[config.mk]
export PLATFORM = asap7
export DESIGN_NAME = seg_digit_scan
export DESIGN_NICKNAME = d
export VERILOG_FILES = /design/src/rtl/seg_scan_pkg.sv /design/src/rtl/scan_prescaler.sv /design/src/rtl/seg_digit_scan.sv
export SDC_FILE = /design/constraint.sdc
export NUM_CORES = 1
export LEC_CHECK = 0
export BUFFER_PORTS_ARGS = -buffer_cell BUFx2_ASAP7_75t_R
export CAP_MARGIN = 10
export CORE_MARGIN = 1.2
export CORE_UTILIZATION = 39
export CORNER = BC
export CTS_BUF_LIST = BUFx2_ASAP7_75t_R
export DETAILED_ROUTE_END_ITERATION = 6
export PLACE_DENSITY_LB_ADDON = 0.05
export SKIP_LAST_GASP = 1
export SLEW_MARGIN = 20
export SYNTH_ARGS = -nofsm -noshare
export SYNTH_HDL_FRONTEND = slang
export SYNTH_SLANG_ARGS = --single-unit
[constraint.sdc]
# times in ps, capacitances in fF
create_clock -name clk -period 290 [get_ports clk]
set_input_delay 0 -clock clk [delete_from_list [all_inputs] [get_ports clk]]
set_output_delay 0 -clock clk [all_outputs]
set_load 2 [all_outputs]
[src/rtl/seg_scan_pkg.sv]
// Shared types and helpers for the four-digit seven-segment scan driver.
package seg_scan_pkg;

    localparam int NUM_DIGITS = 4;

    typedef logic [1:0] digit_idx_t;
    typedef logic [3:0] nibble_t;

    // One displayable frame: four hex nibbles plus their decimal points.
    // hex[0] is the rightmost digit.
    typedef struct packed {
        nibble_t [NUM_DIGITS-1:0] hex;
        logic    [NUM_DIGITS-1:0] dp;
    } disp_word_t;

    // A digit is a leading zero when it is not digit 0 and it and every
    // digit to its left hold zero.
    function automatic logic lz_blanked(input nibble_t [NUM_DIGITS-1:0] hex,
                                        input digit_idx_t              idx,
                                        input logic                    enable);
        logic upper_zero;
        upper_zero = 1'b1;
        for (int k = 0; k < NUM_DIGITS; k++) begin
            if (k >= int'(idx) && hex[k[1:0]] != 4'h0) begin
                upper_zero = 1'b0;
            end
        end
        return enable && (idx != 2'd0) && upper_zero;
    endfunction

endpackage

[src/rtl/scan_prescaler.sv]
// Free-running slot prescaler: counts 0..TICK_DIV-1 and flags the last cycle.
module scan_prescaler #(
    parameter int  TICK_DIV = 50_000,
    localparam int CW       = $clog2(TICK_DIV)
) (
    input  logic          clk,
    input  logic          reset_n,
    output logic [CW-1:0] count,
    output logic          tick
);

    localparam logic [CW-1:0] LAST = CW'(TICK_DIV - 1);

    logic [CW-1:0] count_q;
    logic [CW-1:0] count_d;

    // Wrap to zero on the last cycle of the slot, otherwise increment.
    always_comb begin
        tick    = (count_q == LAST);
        count_d = tick ? '0 : count_q + 1'b1;
    end

    // Slot counter register.
    always_ff @(posedge clk or negedge reset_n) begin
        if (!reset_n) begin
            count_q <= '0;
        end else begin
            count_q <= count_d;
        end
    end

    assign count = count_q;

endmodule

[src/rtl/seg_digit_scan.sv]
// Four-digit multiplexed seven-segment scan driver with frame-aligned
// double buffering, leading-zero blanking and anti-ghosting dead time.
//
// Handshake: load is a single-cycle strobe with no back-pressure; the value
// is always accepted into the pending buffer and becomes visible at the next
// frame boundary (digit 3 -> digit 0), signalled by a one-cycle updated pulse.
module seg_digit_scan
    import seg_scan_pkg::*;
#(
    parameter int TICK_DIV = 50_000,
    parameter int DEAD     = 16,
    parameter bit BLANK_LZ = 1'b1
) (
    input  logic        clk,
    input  logic        reset_n,
    input  logic        load,
    input  logic [15:0] value,
    input  logic [3:0]  dp_in,
    input  logic        blank,
    output logic [3:0]  nibble,
    output logic [3:0]  digit_en_n,
    output logic        dp_n,
    output logic        updated
);

    localparam int            CW     = $clog2(TICK_DIV);
    localparam logic [CW-1:0] DEAD_C = CW'(DEAD);

    logic [CW-1:0] count;
    logic          tick;
    logic [CW-1:0] count_next;
    logic          frame_boundary;
    logic          show;

    digit_idx_t idx_q,        idx_d;
    disp_word_t active_q,     active_d;
    disp_word_t pending_q,    pending_d;
    logic       pend_flag_q,  pend_flag_d;
    nibble_t    nibble_q,     nibble_d;
    logic [3:0] digit_en_n_q, digit_en_n_d;
    logic       dp_n_q,       dp_n_d;
    logic       updated_q,    updated_d;

    scan_prescaler #(
        .TICK_DIV(TICK_DIV)
    ) u_prescaler (
        .clk    (clk),
        .reset_n(reset_n),
        .count  (count),
        .tick   (tick)
    );

    // Next digit, buffer promotion and the registered output values. Outputs
    // are computed from next-cycle state so they line up with count/idx.
    always_comb begin
        count_next     = tick ? '0 : count + 1'b1;
        idx_d          = tick ? idx_q + 2'd1 : idx_q;
        frame_boundary = tick && (idx_q == 2'd3);

        active_d    = active_q;
        pending_d   = pending_q;
        pend_flag_d = pend_flag_q;
        updated_d   = 1'b0;

        // Promotion uses the pre-load pending contents; a load in the same
        // cycle then refills pending and keeps the flag set.
        if (frame_boundary && pend_flag_q) begin
            active_d    = pending_q;
            pend_flag_d = 1'b0;
            updated_d   = 1'b1;
        end
        if (load) begin
            pending_d.hex = value;
            pending_d.dp  = dp_in;
            pend_flag_d   = 1'b1;
        end

        show = (count_next >= DEAD_C) && !blank
               && !lz_blanked(active_d.hex, idx_d, BLANK_LZ);

        digit_en_n_d = 4'hF;
        if (show) begin
            digit_en_n_d[idx_d] = 1'b0;
        end
        dp_n_d   = !(show && active_d.dp[idx_d]);
        nibble_d = active_d.hex[idx_d];
    end

    // State and output registers.
    always_ff @(posedge clk or negedge reset_n) begin
        if (!reset_n) begin
            idx_q        <= 2'd0;
            active_q     <= '0;
            pending_q    <= '0;
            pend_flag_q  <= 1'b0;
            nibble_q     <= 4'h0;
            digit_en_n_q <= 4'hF;
            dp_n_q       <= 1'b1;
            updated_q    <= 1'b0;
        end else begin
            idx_q        <= idx_d;
            active_q     <= active_d;
            pending_q    <= pending_d;
            pend_flag_q  <= pend_flag_d;
            nibble_q     <= nibble_d;
            digit_en_n_q <= digit_en_n_d;
            dp_n_q       <= dp_n_d;
            updated_q    <= updated_d;
        end
    end

    assign nibble     = nibble_q;
    assign digit_en_n = digit_en_n_q;
    assign dp_n       = dp_n_q;
    assign updated    = updated_q;

endmodule

==> metrics.log, run 1 <==
INFO  metric remaining_drcs = 0
INFO  metric nets = 530
INFO  metric core = 120.1 um^2
INFO  metric final_antenna_net_count = 0
INFO  metric setup-violations-final = 0
INFO  metric timing.max_slew.rel_slack = 64.38%
INFO  metric die-width = 13.60 um
INFO  metric worst_ep_arrival_time = roughly 310 ps
INFO  metric routed-wl-m3 = 463 um
INFO  metric grt_start_max_net_pins = 42
INFO  metric timing_worst_slew_pin_value = 114.0 ps
INFO  metric layout_min_cycle_time = between 200 and 300 ps
INFO  metric startpoint_type = flip-flop
INFO  metric antennaDiodeCount = 0
INFO  metric area_taken_by_flip_flops_and_latches = 26.16 um^2
INFO  metric detail_route.wirelength = 989 um
INFO  metric dieArea = 185.1 um^2
INFO  metric first_pass_grt_wire_length = approximately 1600 um
INFO  metric wl_per_cell = about 1.7 um
INFO  metric routabilityCongestion = approximately 0.56
INFO  metric detailroute.via_count = between 3000 and 4000
INFO  metric dpl.hpwl = 684.1 um
INFO  metric async_flop_share = 100.0%
INFO  metric clock_skew = 3.949 ps
INFO  metric post_drt_via_cell_ratio = 5.988
INFO  metric yosysUniqueCellTypes = 41
INFO  metric post_synth_instance_area = 48.96 um^2
INFO  metric first_pass_iters = 3
INFO  metric placementRows = 40
INFO  metric power = ~520 uW
INFO  metric synth-seq-cells = 69
INFO  metric clkTransAtPathRegs = 27 ps
INFO  metric via_count_of_the_first_global_routing_pass = 3263
INFO  metric drt_iter0_markers = roughly 100
INFO  metric multi_input_comb_area = 20.19 um^2
INFO  metric clock_path_buffers = 2
INFO  metric power.leakage = 0.03079 uW
INFO  metric postSynthCellCount = 302
INFO  metric start_util = 40.75%
INFO  metric h-tree-depth = 3
INFO  metric ir_worst_vdd = 0.003323 V
INFO  metric cts_buf_count = 9
INFO  metric highest_cell_delay_on_the_worst_timing_path = 54 ps
INFO  metric worst-endpoint-required = about 320 ps
INFO  metric final.hold.worst_slack = 8.059 ps
INFO  metric final_min_period_over_clock_period = 95.93%
INFO  metric timing.critical_path.fanout_max = 5
INFO  metric postPlaceCellArea = 56.44 um^2
INFO  metric avgSynthCellArea = 0.1621 um^2
INFO  metric fin_ws = around 12 ps
INFO  metric synth.yosys.seq_area_share = 53.42%
INFO  metric cellPowerDensity = 8100 nW/um^2
INFO  metric cts_num_sinks = 69
INFO  metric detail_route.wirelength.m2 = approximately 440 um
INFO  metric num_io_pins = 34
INFO  metric worstSetupPathType = reg -> reg
INFO  metric yosys_warnings = 1
INFO  metric rsz0062_at_grt = false
INFO  metric synthToLayoutAreaGrowth = 31.80%
INFO  metric detailedPlace.worstSlack = 25.73 ps
INFO  metric final_design_area_excluding_fillers = 64.53 um^2
INFO  metric clock_latency_reported_for_the_late_side_of_the_worst_skew_pair = 47 ps
INFO  metric overflow = 0
INFO  metric total_count_of_max_transition_violations_in_the_final_report = 0
INFO  metric timing.final.hold_violations = 0
INFO  metric synth-main-ff-cell = DFFASRHQNx1
INFO  metric clock_tree.root_cell = BUFx2
INFO  metric fin_setup_tns = 0 ps
INFO  metric height_of_the_die = 13.60 um
INFO  metric m4RoutedLength = approximately 56 um
INFO  metric worstSetupEndpointType = flip-flop
INFO  metric hold_class = in -> reg
INFO  metric share_of_layout_cells_above_drive_strength_1 = between 40% and 50%
INFO  metric tritoncts = done
INFO  metric run_status = complete, no violations
INFO  metric cpMaxStageDelayCell = DFFASRHQNx1
INFO  metric drv.max_cap_violation_count = 0
INFO  metric grtUsageTotal = 6.897%
INFO  metric cp_cell_sequence = OR5x1 > OR5x1 > OR4x1 > AND2x2 > AOI221x1 > AO31x2 > BUFx2 > AO21x2
INFO  metric portBuffers = 33
INFO  metric cpMostUsedCell = OR5x1
INFO  metric num-fill-cells = 662
INFO  metric cts_setup_buffers = 0
INFO  metric max_freq = 3595 MHz
placed cells by master (no fill, tap or decap), types with 4 or more instances in the layout:
cell         netlist  final
AND3x1             9      9
BUFx3              4     11
INVx3              0      4
AOI21x1           16     16
TIEHIx1            1     69
INVx1             28     28
NAND2x1           14     14
OR3x1              9      9
OR3x2              4      4
AND2x2            21     21
XNOR2x2            5      5
AND5x1             6      6
OR2x2              4      4
NOR2x1            20     20
DFFASRHQNx1       69     69
BUFx2              8    137
OA21x2            12     12
OR5x1              4      4
AO21x1            26     26
path summary, 6_finish.rpt:
check / depth (start not counted) / endpoint / startpoint / slack, ps
max: 8 / digit_en_n[0] / u_prescaler.count[2] / 12
min: 5 / digit_en_n[1] / blank / 8
max reg2reg: 8 / digit_en_n[0] / u_prescaler.count[2] / 12
min reg2reg: 1 / active_q[10] / pending_q[10] / 43
max in group asynchronous: 5 / dp_n / reset_n / 227
min in group asynchronous: 5 / u_prescaler.count[12] / reset_n / 9
logic make-up (layout without fill, tap and decap cells):
group	count (synthesis)	after routing	synth area share, %
DFF	69	69	53.42
xor gates and xnor gates	8	8	2.650
buffers and inverters	43	184	5.241
and+or+nand+nor	104	104	20.28
other	1	69	0.08934
AOI/OAI and AO/OA	77	77	18.31
worst max-delay path, delay by kind of cell, from the launching register on:
family | cells | cell delay (ps)
simple gates | 4 | 148
flops | 1 | 54
compound gates | 3 | 47
buf+inv | 1 | 15
where the power goes:
part / leakage [uW] / internal (uW) / switching [uW]
clock network: 0.000734 / 54.2 / 137
logic: 0.0226 / 41.8 / 34.8
registers: 0.00749 / 244 / 11.3
total: 0.0308 / 340 / 183
what timing repair did:
action,4_1_cts,5_1_grt
gates resized for setup,0,0
hold buffers,94,1
hold endpoints to repair,54,1
per-layer routing:
metal,vias to the layer above,part of all wire (%),track usage [%]
M1,1377,-,-
M2,2005,44,17.05
M3,128,47,12.64
M4,29,5.7,1.793
M5,0,3.3,2.599
M6,0,0,0
M7,-,0,0
cell usage after synthesis, types with 2 or more instances:
cell	n	area share [%]
AO32x1	2	0.48
NAND3x1	2	0.66
XOR2x2	2	0.66
OA21x2	12	2.5
BUFx6f	2	0.60
NAND2x1	14	2.5
AOI221x1	2	0.83
OA31x2	3	1.3
NOR3x1	2	0.66
OR2x2	4	0.71
INVx1	28	2.5
AO21x1	26	4.6
OR3x1	9	1.6
AND2x2	21	3.8
BUFx3	4	0.71
AOI211x1	2	0.71
AND3x1	9	1.6
NOR2x1	20	3.6
OR4x1	3	0.63
OR3x2	4	0.83
OR5x1	4	0.95
AO221x1	3	0.89
XNOR2x2	5	1.6
AND5x1	6	1.4
BUFx2	8	1.2
DFFASRHQNx1	69	53
OAI22x1	3	0.89
OAI21x1	3	0.71
AND4x1	3	0.63
AOI21x1	16	3.8
metrics by stage:
| stage | util [%] | std cells |
|---|---|---|
| 2_1_floorplan | - | 370 |
| 3_3_place_gp | 46.98 | 480 |
| 3_5_place_dp | 46.98 | 480 |
| 4_1_cts | 53.65 | 590 |
| 5_1_grt | 53.71 | 591 |
| 6_report | 53.71 | 591 |
area by class of cell:
type	count	area share [%]
well taps	80	3.615
inverters	28	1.898
multi-input cells	189	31.29
repair buffers	140	16.18
flip-flops and latches	69	40.53
tie cells	69	4.677
clock inverters	7	0.7908
clock buffers	9	1.017
flip-flops by register name (all words and copies together) (netlist names):
signal and count:
dp_n 1, nibble 4, pend_flag_q 1, pending_q 20
active_q 20, updated 1, idx_q 2, digit_en_n 4
u_prescaler.count 16
Note: power is estimated with default switching activity, not from simulation.
==> run 2, diff against run 1 <==
BUFFER_PORTS_ARGS = not set   (was -buffer_cell BUFx2_ASAP7_75t_R)
DONT_BUFFER_PORTS = 1   (was not set)
==> run 2 against run 1 <==
Against the previous run: combinational power up 6.1%; sequential power hardly changed; critical path type unchanged; register-to-register slack barely moved; largest power group unchanged; worst setup slack got worse by 0.51 ps; largest cell class unchanged.
==> metrics.log, run 2 (synthesized netlist as in run 1, its figures left out) <==
INFO  metric share_of_layout_cells_above_drive_strength_1 = 40.24% (-1.6 points)
INFO  metric power = 522.7 uW (about the same)
INFO  metric placementRows = 40 (unchanged)
INFO  metric via_count_of_the_first_global_routing_pass = 3209 (-1.7%)
INFO  metric timing.critical_path.max_delay_family = simple AND/OR/NAND/NOR gates
INFO  metric grtUsageTotal = 7.145% (+0.25 points)
INFO  metric synthToLayoutAreaGrowth = 30.55%
INFO  metric setup-violations-final = 0 (unchanged)
INFO  metric worst_ep_arrival_time = 312 ps (about the same)
INFO  metric switching_power = 176.6 uW (-3.5%)
INFO  metric rsz0062_at_grt = false
INFO  metric timing.critical_path.fanout_max = 5 (unchanged)
INFO  metric postPlaceCellArea = 53.89 um^2 (-4.5%)
INFO  metric drv.max_cap_violation_count = 0 (unchanged)
INFO  metric dpl.hpwl = 670.2 um (-2.0%)
INFO  metric startpoint_type = flip-flop
INFO  metric cpMaxStageDelayCell = DFFASRHQNx1
INFO  metric first_pass_grt_wire_length = 1638 um (+2.4%)
INFO  metric fin_setup_tns = 0 ps (unchanged)
INFO  metric worst-endpoint-required = 324 ps (about the same)
INFO  metric first_pass_iters = 4 (+1)
INFO  metric p_seq_share = 48.8% (about the same)
INFO  metric clkTransAtPathRegs = 25 ps (about the same)
INFO  metric total_count_of_max_transition_violations_in_the_final_report = 0 (unchanged)
INFO  metric worstSetupStartpoint = u_prescaler.count[3]
INFO  metric tritoncts = done
INFO  metric num_io_pins = 34 (unchanged)
INFO  metric worst-path-buf-inv = 2 (+1)
INFO  metric finalNonFillerCells = 577 (-2.4%)
INFO  metric routabilityCongestion = 0.5600 (+0.43%)
INFO  metric max_freq = 3588 MHz (-0.18%)
INFO  metric cts.repair.resized = 0 (unchanged)
INFO  metric relative_contribution_of_the_clock_network_to_total_power = 35.7% (-0.9 points)
INFO  metric clock_tree.root_cell = BUFx2
INFO  metric final.hold.worst_slack = 9.551 ps (+1.492 ps)
INFO  metric cell_count_after_placement = 446 (-7.1%)
INFO  metric clock_skew = 3.834 ps (-0.1146 ps)
INFO  metric nets = 516 (-2.6%)
INFO  metric timing_worst_slew_pin_value = 123.7 ps (+9.718 ps)
INFO  metric cts_num_sinks = 69 (unchanged)
INFO  metric switching_share = 33.79% (-1.2 points)
INFO  metric wl_per_cell = 1.813 um (+8.3%)
INFO  metric hold_path.startpoint = value[7]
INFO  metric antennaDiodeCount = 0 (unchanged)
INFO  metric ir_worst_vdd = 0.004205 V (+27%)
INFO  metric clock_latency_reported_for_the_late_side_of_the_worst_skew_pair = 47 ps (about the same)
INFO  metric portBuffers = 0 (-100%)
INFO  metric grt_start_max_net_pins = 70 (+67%)
INFO  metric cellPowerDensity = 8178 nW/um^2 (+0.96%)
INFO  metric die-width = 13.60 um (unchanged)
INFO  metric start_util = 40.75% (unchanged)
INFO  metric area_taken_by_flip_flops_and_latches = 26.16 um^2 (unchanged)
INFO  metric dieArea = 185.1 um^2 (unchanged)
INFO  metric detailroute.via_count = 3542 (+0.085%)
INFO  metric hold_class = in -> reg
INFO  metric remaining_drcs = 0 (unchanged)
INFO  metric final_min_period_over_clock_period = 96.10% (+0.18 points)
INFO  metric clock_path_buffers = 2 (unchanged)
INFO  metric drt_iter0_markers = 109 (+5.8%)
INFO  metric timing.final.hold_violations = 0 (unchanged)
INFO  metric power.leakage = 0.03055 uW (-0.77%)
INFO  metric worstSetupEndpointType = flip-flop
INFO  metric core = 120.1 um^2 (unchanged)
INFO  metric cts_buf_count = 9 (unchanged)
INFO  metric num-fill-cells = 628 (-5.1%)
INFO  metric layout_min_cycle_time = 278.7 ps (+0.5116 ps)
INFO  metric power_report.internal_total = 346.1 uW (+1.9%)
INFO  metric worstSetupPathType = reg -> reg
INFO  metric h-tree-depth = 3 (unchanged)
INFO  metric run_status = complete, no violations
INFO  metric final_design_area_excluding_fillers = 63.92 um^2 (-0.95%)
INFO  metric height_of_the_die = 13.60 um (unchanged)
INFO  metric cpMostUsedCell = OR5x1
INFO  metric timing.max_slew.rel_slack = 61.35% (-3.0 points)
INFO  metric most_frequent_cells_in_the_layout = BUFx2 (123), DFFASRHQNx1 (69), TIEHIx1 (69)
INFO  metric layout_commonest_cell = BUFx2
INFO  metric multi_input_comb_area = 20.19 um^2 (unchanged)
INFO  metric portion_of_total_power_attributed_to_combinational_logic = 15.6% (+1.0 points)
INFO  metric final_antenna_net_count = 0 (unchanged)
INFO  metric detail_route.wirelength = 1046 um (+5.8%)
INFO  metric post_drt_via_cell_ratio = 6.139 (+2.5%)
INFO  metric highest_cell_delay_on_the_worst_timing_path = 54 ps (about the same)
INFO  metric cp_cell_sequence = OR5x1 > OR5x1 > BUFx3 > OR2x2 > OA21x2 > AOI221x1 > AO31x2 > BUFx2 > AO21x2
INFO  metric overflow = 0 (unchanged)
INFO  metric r2r_start = u_prescaler.count[3]
## run 2: cell count changes in the layout (fill, tap and decap cells not counted), sizes merged
cell / change
BUF: -12
INV: -2
## run 2: final timing paths
path                            depth (start not counted)                   end  slack [ps]
min in group asynchronous                               6  u_prescaler.count[0]          12
max in group asynchronous                               8         pending_q[16]         203
worst max-delay path                                    9         digit_en_n[0]          11
worst min register to register                          1           active_q[6]          44
worst min-delay path                                    6         pending_q[11]          10
worst max register to register                          9         digit_en_n[0]          11
## run 2: layout make-up
cell class / instances / area share (%)
Tap cell: 80 / 3.650
Tie cell: 69 / 4.722
Sequential cell: 69 / 40.92
Clock buffer: 11 / 1.255
Timing Repair Buffer: 126 / 15.42
Clock inverter: 5 / 0.5246
Multi-Input combinational cell: 189 / 31.59
Inverter: 28 / 1.916
## run 2: through the flow
| step | worst slack [ps] | utilization, % |
|---|---|---|
| 3_3_place_gp | 24.62 | 44.85 |
| 5_1_grt | 2.617 | 53.20 |
| 3_5_place_dp | 24.73 | 44.85 |
| 4_1_cts | 9.570 | 51.93 |
| 2_1_floorplan | 26.16 | - |
| 6_report | 11.30 | 53.20 |
## run 2: per-layer routing
metal / vias up / track usage, % / wire length (um)
M1: 1348 / - / -
M2: 2014 / 18.05 / 466
M3: 148 / 12.47 / 474
M4: 32 / 1.924 / 63
M5: 0 / 3.051 / 41
M6: 0 / 0 / 0
M7: - / 0 / 0
## run 2: power by group through the flow
stage | clock, uW | combinational, uW | sequential (uW)
2_1_floorplan | 0 | 27.3 | 260
3_3_place_gp | 0 | 23.7 | 263
3_5_place_dp | 0 | 23.9 | 262
4_1_cts | 192 | 72.5 | 255
5_1_grt | 202 | 85.8 | 256
6_report | 186 | 81.3 | 255
## run 2: worst register-to-register path: cells and delay by family (launching register included)
| kind | cells | stage delay, ps |
|---|---|---|
| and+or+nand+nor | 3 | 113 |
| buffers and inverters | 2 | 40 |
| AOI/OAI and AO/OA | 4 | 58 |
| DFF | 1 | 54 |
## run 2: timing repair
action                                 in CTS  in global routing
setup endpoints to repair                   0                  2
setup buffers                               0                  1
endpoints found under the hold margin      95                 43
hold buffers                              101                 11
==> run 3, diff against run 2 <==
PLACE_DENSITY_LB_ADDON = not set   (was 0.05)
==> run 3 against run 2 <==
Against the previous run: the flow now finishes with violations (hold timing); cell count shrank 0.52%; sequential share of layout area up 0.18 points; global-route usage fell by 0.40 points; maximum frequency shrank 0.37%; sequential power is essentially flat; power decreased by 1.5%; non-clock buffer count decreased by 2; largest power group unchanged.
==> metrics.log, run 3 (synthesized netlist as in run 1, its figures left out) <==
INFO  metric final_design_area_excluding_fillers = 63.64 um^2 (-0.43%)
INFO  metric fin_setup_tns = 0 ps (unchanged)
INFO  metric core = 120.1 um^2 (unchanged)
INFO  metric detailedPlace.worstSlack = 24.64 ps (-0.08820 ps)
INFO  metric cts_setup_buffers = 0 (unchanged)
INFO  metric final_min_period_over_clock_period = 96.46% (+0.36 points)
INFO  metric timing.final.hold_violations = 1 (+1)
INFO  metric via_count_of_the_first_global_routing_pass = 3229 (+0.62%)
INFO  metric violations_in_the_final_reports = hold timing
INFO  metric r2r_start = u_prescaler.count[2]
INFO  metric routabilityCongestion = 0.5930 (+5.9%)
INFO  metric clock_latency_reported_for_the_late_side_of_the_worst_skew_pair = 47 ps (about the same)
INFO  metric post_drt_via_cell_ratio = 6.138 (about the same)
INFO  metric tritoncts = done
INFO  metric detailroute.via_count = 3523 (-0.54%)
INFO  metric rsz0062_at_grt = false
INFO  metric cts_buf_count = 9 (unchanged)
INFO  metric highest_cell_delay_on_the_worst_timing_path = 54 ps (about the same)
INFO  metric placementRows = 40 (unchanged)
INFO  metric synthToLayoutAreaGrowth = 29.99%
INFO  metric run_status = finished with violations
INFO  metric final_antenna_net_count = 0 (unchanged)
INFO  metric clock_skew = 3.699 ps (-0.1357 ps)
INFO  metric layout_commonest_cell = BUFx2
INFO  metric grtUsageTotal = 6.748% (-0.40 points)
INFO  metric startpoint_type = flip-flop
INFO  metric power.leakage = 0.03009 uW (-1.5%)
INFO  metric max_freq = 3575 MHz (-0.37%)
INFO  metric worst_ep_arrival_time = 313 ps (about the same)
INFO  metric worst-path-buf-inv = 1 (-1)
INFO  metric postPlaceCellArea = 53.89 um^2 (unchanged)
INFO  metric final.hold.worst_slack = -0.2704 ps (-9.821 ps)
INFO  metric cts_num_sinks = 69 (unchanged)
INFO  metric timing.critical_path.max_delay_family = simple AND/OR/NAND/NOR gates
INFO  metric height_of_the_die = 13.60 um (unchanged)
INFO  metric cpMostUsedCell = OR5x1
INFO  metric hold_path.startpoint = load
INFO  metric cellPowerDensity = 8094 nW/um^2 (-1.0%)
INFO  metric reg2reg_slack = 10 ps (about the same)
INFO  metric first_pass_grt_wire_length = 1585 um (-3.2%)
INFO  metric timing_worst_slew_pin_value = 129.2 ps (+5.517 ps)
INFO  metric cp_cell_sequence = OR5x1 > OR5x1 > OR4x1 > XNOR2x1 > NAND2x1 > AO31x2 > BUFx2 > OR3x2
INFO  metric power = 515.1 uW (-1.5%)
INFO  metric dieArea = 185.1 um^2 (unchanged)
INFO  metric ir_worst_vdd = 0.003197 V (-24%)
INFO  metric h-tree-depth = 3 (unchanged)
INFO  metric detail_route.wirelength = 978 um (-6.5%)
INFO  metric cpMaxStageDelayCell = DFFASRHQNx1
INFO  metric wl_per_cell = 1.704 um (-6.0%)
INFO  metric overflow = 0 (unchanged)
INFO  metric drv.max_cap_violation_count = 0 (unchanged)
INFO  metric grt_start_max_net_pins = 70 (unchanged)
INFO  metric worst-endpoint-required = 324 ps (about the same)
INFO  metric nets = 514 (-0.39%)
INFO  metric first_pass_iters = 3 (-1)
INFO  metric worstSetupEndpointType = flip-flop
INFO  metric hold_class = in -> reg
INFO  metric most_frequent_cells_in_the_layout = BUFx2 (121), DFFASRHQNx1 (69), TIEHIx1 (69)
INFO  metric setup-violations-final = 0 (unchanged)
INFO  metric antennaDiodeCount = 0 (unchanged)
INFO  metric clock_tree.root_cell = BUFx2
INFO  metric portBuffers = 0 (unchanged)
INFO  metric remaining_drcs = 0 (unchanged)
INFO  metric start_util = 40.75% (unchanged)
INFO  metric clock_path_buffers = 2 (unchanged)
INFO  metric drt_iter0_markers = 119 (+9.2%)
INFO  metric timing.max_slew.rel_slack = 59.62% (-1.7 points)
INFO  metric clkTransAtPathRegs = 25 ps (about the same)
INFO  metric worstSetupPathType = reg -> reg
INFO  metric layout_min_cycle_time = 279.7 ps (+1.032 ps)
INFO  metric fin_ws = 10.27 ps (-1.032 ps)
INFO  metric share_of_layout_cells_above_drive_strength_1 = 39.88% (-0.36 points)
INFO  metric timing.critical_path.fanout_max = 6 (+1)
INFO  metric die-width = 13.60 um (unchanged)
INFO  metric dpl.hpwl = 627.9 um (-6.3%)
INFO  metric worstSetupStartpoint = u_prescaler.count[2]
INFO  metric num_io_pins = 34 (unchanged)
INFO  metric total_count_of_max_transition_violations_in_the_final_report = 0 (unchanged)
-- run 3: what timing repair did --
item,in CTS,in global routing
endpoints found under the hold margin,95,71
hold buffers,102,9
gates resized for setup,0,0
-- run 3: layout make-up --
class / instances / area (um^2)
flip-flops and latches: 69 / 26.16
repair buffers: 124 / 9.637
fillers: 613 / 56.50
multi-input cells: 189 / 20.19
inverters: 28 / 1.225
tie cells: 69 / 3.018
clock inverters: 5 / 0.3499
clock buffers: 10 / 0.7290
well taps: 80 / 2.333
-- run 3: path summary, 6_finish.rpt --
| check | endpoint | depth (start not counted) |
|---|---|---|
| setup / recovery | digit_en_n[2] | 8 |
| hold / removal | pend_flag_q | 2 |
| setup reg to reg | digit_en_n[2] | 8 |
| hold reg to reg | active_q[7] | 1 |
| max in group asynchronous | dp_n | 6 |
| min in group asynchronous | pending_q[9] | 5 |
-- run 3: worst reg2reg max path, stage by stage (launching register included) --
cell,delay (ps)
DFFASRHQNx1,54
OR5x1,45
OR5x1,50
OR4x1,36
XNOR2x1,18
NAND2x1,12
AO31x2,20
BUFx2,17
OR3x2,14
-- run 3: per-stage QoR --
stage / hold WS [ps] / instances / util (%)
final: -0.2704 / 574 / 52.97
after detailed placement: -8.494 / 446 / 44.85
after global placement: -9.452 / 446 / 44.85
after floorplan: -25.79 / 370 / -
after global routing: 0.04496 / 574 / 52.97
after CTS: -24.80 / 563 / 51.94
-- run 3: routing by layer --
metal / track usage [%] / wire (um) / up-vias
M4: 2.208 / 84 / 28
M3: 12.64 / 467 / 184
M5: 2.147 / 31 / 0
M7: 0 / 0 / -
M2: 16.30 / 395 / 1968
M6: 0 / 0 / 0
M1: - / - / 1343
-- run 3: power by group --
| part | internal, uW | total [uW] | switching [uW] |
|---|---|---|---|
| clock | 53.3 | 180 | 126 |
| sequential | 244 | 254 | 10.9 |
| combinational | 44.9 | 81.2 | 36.3 |
